File: config.mk
export PLATFORM = asap7
export DESIGN_NAME = stack_ram_responder
export DESIGN_NICKNAME = d
export VERILOG_FILES = /design/src/rtl/stack_ram_responder.sv
export SDC_FILE = /design/constraint.sdc
export NUM_CORES = 2
export LEC_CHECK = 0
export BUFFER_PORTS_ARGS = -buffer_cell BUFx3_ASAP7_75t_R
export CAP_MARGIN = 20
export CORE_MARGIN = 1
export CORE_UTILIZATION = 63
export CORNER = BC
export CTS_CLUSTER_SIZE = 20
export DETAILED_ROUTE_END_ITERATION = 8
export HOLD_SLACK_MARGIN = 2.0
export PLACE_DENSITY = 0.94
export SLEW_MARGIN = 25
export SYNTH_ARGS = -nofsm -noshare
export SYNTH_HDL_FRONTEND = slang
export SYNTH_MEMORY_MAX_BITS = 65536
export SYNTH_SLANG_ARGS = --single-unit
export TNS_END_PERCENT = 1
File: constraint.sdc
# times in ps, capacitances in fF
create_clock -name clock -period 340 [get_ports clock]
set_clock_uncertainty 15 [all_clocks]
set_input_delay 34 -clock clock [delete_from_list [all_inputs] [get_ports clock]]
set_output_delay 34 -clock clock [all_outputs]
set_load 10 [all_outputs]
File: src/rtl/stack_ram_responder.sv
// stack_ram_responder: memory-side responder for the CPU RAM port.
// This block provides a word-addressed stack array and a 4-word MMIO window.
// The MMIO window holds seg1, seg2, a free-running cycle counter and a write counter.
// Reads pass through a fixed READ_LATENCY pipeline.
// After reset the array is cleared one word per cycle while busy is high.
module stack_ram_responder #(
    parameter int unsigned DEPTH        = 256,
    parameter int unsigned READ_LATENCY = 2,
    parameter logic [15:0] MMIO_BASE    = 16'hFF00
) (
    input  logic        clock,
    input  logic        reset,
    input  logic [15:0] address,
    input  logic [15:0] data,
    input  logic        wren,
    output logic [15:0] q,
    output logic        busy,
    output logic [15:0] seg1,
    output logic [15:0] seg2,
    output logic        err
);

    localparam int unsigned AW        = $clog2(DEPTH);
    localparam logic [16:0] DEPTH_W   = 17'(DEPTH);
    localparam logic [16:0] MMIO_TOP  = {1'b0, MMIO_BASE} + 17'd3;
    localparam logic [AW-1:0] LAST_IDX = AW'(DEPTH - 1);

    localparam logic [0:0] ST_CLEAR = 1'b0;
    localparam logic [0:0] ST_RUN   = 1'b1;

    logic [0:0]    state_q, state_d;
    logic [AW-1:0] clr_idx_q, clr_idx_d;
    logic [15:0]   seg1_q, seg1_d;
    logic [15:0]   seg2_q, seg2_d;
    logic [15:0]   cyc_q, cyc_d;
    logic [15:0]   wrc_q, wrc_d;
    logic          err_q, err_d;

    logic [15:0]   mem_q [DEPTH];
    logic [15:0]   pipe_q [READ_LATENCY];

    logic          mem_we;
    logic [AW-1:0] mem_waddr;
    logic [15:0]   mem_wdata;
    logic [15:0]   rd_val;

    logic          hit_array;
    logic          hit_mmio;
    logic [1:0]    mmio_off;
    logic [AW-1:0] arr_idx;

    // Address decode on the sampled address; the array index is used only when hit_array is set.
    always_comb begin
        hit_array = ({1'b0, address} < DEPTH_W);
        hit_mmio  = (address >= MMIO_BASE) && ({1'b0, address} <= MMIO_TOP);
        mmio_off  = address[1:0] - MMIO_BASE[1:0];
        arr_idx   = address[AW-1:0];
    end

    // Next-state logic: clear sequencing, read value selection, write side effects, counters.
    always_comb begin
        state_d   = state_q;
        clr_idx_d = clr_idx_q;
        seg1_d    = seg1_q;
        seg2_d    = seg2_q;
        cyc_d     = cyc_q + 16'd1;
        wrc_d     = wrc_q;
        err_d     = err_q;
        mem_we    = 1'b0;
        mem_waddr = clr_idx_q;
        mem_wdata = '0;
        rd_val    = '0;

        if (state_q == ST_CLEAR) begin
            mem_we    = 1'b1;
            clr_idx_d = clr_idx_q + 1'b1;
            if (clr_idx_q == LAST_IDX) begin
                state_d = ST_RUN;
            end
        end else begin
            // Read side: all values are taken before this edge's updates.
            if (hit_array) begin
                rd_val = mem_q[arr_idx];
            end else if (hit_mmio) begin
                case (mmio_off)
                    2'd0:    rd_val = seg1_q;
                    2'd1:    rd_val = seg2_q;
                    2'd2:    rd_val = cyc_q;
                    default: rd_val = wrc_q;
                endcase
            end else begin
                err_d = 1'b1;
            end

            // Write side.
            if (wren) begin
                if (hit_array) begin
                    mem_we    = 1'b1;
                    mem_waddr = arr_idx;
                    mem_wdata = data;
                    wrc_d     = wrc_q + 16'd1;
                end else if (hit_mmio) begin
                    case (mmio_off)
                        2'd0: begin
                            seg1_d = data;
                            wrc_d  = wrc_q + 16'd1;
                        end
                        2'd1: begin
                            seg2_d = data;
                            wrc_d  = wrc_q + 16'd1;
                        end
                        default: err_d = 1'b1;
                    endcase
                end else begin
                    err_d = 1'b1;
                end
            end
        end
    end

    // Array storage; no reset, its contents are zeroed by the clear sequence instead.
    always_ff @(posedge clock) begin
        if (!reset && mem_we) begin
            mem_q[mem_waddr] <= mem_wdata;
        end
    end

    // Control and MMIO registers with synchronous reset.
    always_ff @(posedge clock) begin
        if (reset) begin
            state_q   <= ST_CLEAR;
            clr_idx_q <= '0;
            seg1_q    <= '0;
            seg2_q    <= '0;
            cyc_q     <= '0;
            wrc_q     <= '0;
            err_q     <= 1'b0;
        end else begin
            state_q   <= state_d;
            clr_idx_q <= clr_idx_d;
            seg1_q    <= seg1_d;
            seg2_q    <= seg2_d;
            cyc_q     <= cyc_d;
            wrc_q     <= wrc_d;
            err_q     <= err_d;
        end
    end

    // Read pipeline: stage 0 loads at the sample edge, and the last stage drives q.
    always_ff @(posedge clock) begin
        if (reset) begin
            for (int unsigned i = 0; i < READ_LATENCY; i++) begin
                pipe_q[i] <= '0;
            end
        end else begin
            pipe_q[0] <= rd_val;
            for (int unsigned i = 1; i < READ_LATENCY; i++) begin
                pipe_q[i] <= pipe_q[i-1];
            end
        end
    end

    assign q    = pipe_q[READ_LATENCY-1];
    assign busy = (state_q == ST_CLEAR);
    assign seg1 = seg1_q;
    assign seg2 = seg2_q;
    assign err  = err_q;

endmodule
==> impl_metrics.yaml <==
run_status:
  status: "complete, but fails checks"
  violations: "negative setup slack"
critical_path:
  slowest_delay_ps: 49
  rrSetupSlack_ps: -4
  crit_path_cell_trace: "OR4x2 -> BUFx4f -> OR3x1 -> AOI21x1 -> BUFx3 -> AND2x4 -> BUFx6f -> NAND2x1 -> BUFx6f -> NAND2x1 -> OA21x2"
  cp_slowest_cell: "DFFHQNx2"
  crit_buf_inv: 4
  critPathCaptureType: "register"
  required_ps: 424
  worstPathArrival_ps: 428
  start_kind: "register"
  crit_fanout: 19
  critPathKind: "register to register"
  critical_path.top_delay_family: "simple AND/OR/NAND/NOR gates"
timing:
  worst_pin_slew_ps: 150
  period_share_pct: 101
  rsz0062_at_grt: "yes"
  hold_viol: 0
  finalCriticalPeriod_ps: 344
  drv_slew: 0
  slew_headroom_pct: 53.0
  holdWs_ps: 16.4
  setup_slack_ps: -3.81
  final-setup-viol-count: 28
  max_freq_ghz: 2.91
synthesis:
  synth.avg_cell_area_um2: 0.129
  synth_area_um2: 2840
  yosysWarnings: 1
  synth.distinct_cells: 51
  synthArstFlopShare_pct: 0
  yosys.area.top_type: "DFFHQNx1"
  ys_ff_latch: 4202
  synth_nets: 22017
  synthFlopType: "DFFHQNx1"
  yosysTopAreaCellShare_pct: 43.2
  synthCells: 21982
  synthTopCellsByArea: "DFFHQNx1 43%, OA21x2 10%, AO21x1 9.8%, NAND2x1 9.1%, NOR2x1 5.3%"
  synth_seq_area_share_pct: 43.2
cts:
  clock_sinks: 4202
  path_clk_slew_ps: 16
  clk_latency_ps: 119
  cts_max_level: 4
  cts_tree: "built"
  clock_path_buffers: 4
  root_buffer: "BUFx16f"
  cts_buffers: 232
grt:
  grt_max_degree: 63
  top_usage_layer: "M2"
  grt_use_total_pct: 18.6
  overflow: 0
  grtUsagem2_pct: 39.0
  gr-usage-m3_pct: 37.3
  use_m4_pct: 7.98
  grt_first_pass_wirelength_um: 112000
  grt_pass1_vias: 187763
floorplanning:
  die_area_um2: 4780
  io_pins: 85
  die_y_um: 69.1
  coreArea_um2: 4490
  start_util_pct: 63.2
  die_w_um: 69.1
  rows: 248
cells_and_area:
  layout_common_cells: "4201 x DFFHQNx1, 3182 x AO21x1, 2941 x NAND2x1"
  layout_commonest_cell: "DFFHQNx1"
  nNetsFinal: 22404
  diodes: 0
  area_growth_pct: 7.89
  post-route-util_pct: 68.2
  drive_gt1_share_pct: 33.9
  nFillCells: 16319
route:
  avgRoutedWirePerCell_um: 3.36
  dr.pass1.iters: 6
  drtAntennaViolNets: 0
  routed_wl_um: 77800
  drc_errors: 0
  viasPerCell: 9.14
  drt_iter0_drc: 6525
  dr_total_vias: 211410
pwr:
  leakage_nw: 2290
  power.density_nw_per_um2: 12200
  vdd_drop_max_uv: 7810
  finalPower_w: 0.0374
placement:
  port_buffers: 84
  place_hpwl_um: 52200
  gp_congestion: 0.648
worst_hold_path:
  hp-class: "register to register"
flow_run:
  drv_cap: 0
[final cells by class]
type,instances,area (µm²),area share [%]
Inverter,1331,58.3,1.91
Timing Repair Buffer,2340,260,8.49
Clock buffer,240,102,3.32
Clock inverter,7,1.46,0.0476
Sequential cell,4202,1230,40.0
Tap cell,746,21.8,0.711
Multi-Input combinational cell,14262,1390,45.5
[path summary, 6_finish.rpt]
| path | startpoint | endpoint | cells past startpoint |
|---|---|---|---|
| hold / removal | pipe_q[0][5] | pipe_q[0][21] | 1 |
| hold reg to reg | pipe_q[0][5] | pipe_q[0][21] | 1 |
| setup / recovery | state_q | mem_q[110][14] | 11 |
| setup reg to reg | state_q | mem_q[110][14] | 11 |
[layer usage]
layer	routed length, µm	up-vias	share of wire, %
M1	-	74445	-
M2	20200	111610	26
M3	36600	22318	47
M4	15800	2831	20
M5	4950	170	6.4
M6	173	36	0.22
M7	109	-	0.14
[what timing repair did]
item | in CTS | in global routing
endpoints found under the hold margin | 4077 | 0
setup endpoints to repair | 183 | 151
gates resized for setup | 5 | 11
setup buffers | 1 | 0
pin swaps | 2 | 0
hold buffers | 205 | 0
[synthesized netlist by cell type (3+ instances only)]
cell,n
AND2x4,43
OR5x1,3
OAI22x1,235
OR2x2,187
AND3x1,159
AND4x1,17
NAND2x1,2943
BUFx2,1949
OA22x2,70
OA21x2,2775
OR4x1,100
BUFx4f,7
AOI221x1,32
DFFHQNx1,4202
OR3x1,186
AOI22x1,58
OR3x2,3
AND2x2,541
AOI211x1,14
OA222x2,28
XNOR2x2,7
OA33x2,19
AO32x1,6
OAI21x1,375
AO22x1,9
AO222x2,13
OA221x2,10
AO21x1,3185
XOR2x2,6
NOR2x2,20
AOI21x1,13
OA211x2,1221
NAND2x2,16
NOR2x1,1726
OA31x2,7
AO221x1,219
BUFx4,3
INVx1,1331
BUFx3,221
BUFx6f,5
[worst reg2reg max path, stage delays in order (launching register included)]
cell	delay (ps)
DFFHQNx2	49
OR4x2	47
BUFx4f	28
OR3x1	24
AOI21x1	21
BUFx3	21
AND2x4	19
BUFx6f	23
NAND2x1	21
BUFx6f	22
NAND2x1	23
OA21x2	17
[kinds of logic (layout without fill, tap and decap cells)]
group / count (synthesis) / in the layout / synth area share (%)
DFF: 4202 / 4202 / 43.2
AOI/OAI and AO/OA: 8294 / 8294 / 30.3
buffers and inverters: 3518 / 3918 / 7.81
xor gates and xnor gates: 13 / 13 / 0.0735
and+or+nand+nor: 5955 / 5955 / 18.6
[sequential cells by signal (all words and copies together) (netlist names)]
| signal | flops |
|---|---|
| clr_idx_q | 8 |
| mem_q | 4096 |
| cyc_q | 16 |
| err | 1 |
| seg2 | 16 |
| seg1 | 16 |
| wrc_q | 16 |
| state_q | 1 |
| pipe_q | 32 |
[where the power goes]
group	total (W)	switching (W)	internal [W]
Sequential	0.0189	0.0000978	0.0188
Clock	0.0157	0.00655	0.00915
Combinational	0.00280	0.00149	0.00131
Total	0.0374	0.00813	0.0292
[per-stage QoR]
step,instances,instance area (µm²),setup TNS (ps),setup slack (ps)
6_report,23128,3060,-37.3,-3.81
3_3_place_gp,22675,2940,-21866,-43.2
2_1_floorplan,21982,2840,0,2.02
3_5_place_dp,22675,2940,-26512,-45.5
4_1_cts,23128,3060,0,0.0133
5_1_grt,23128,3060,-3.40,-1.28
No activity file was read; power rests on OpenSTA's default activity.
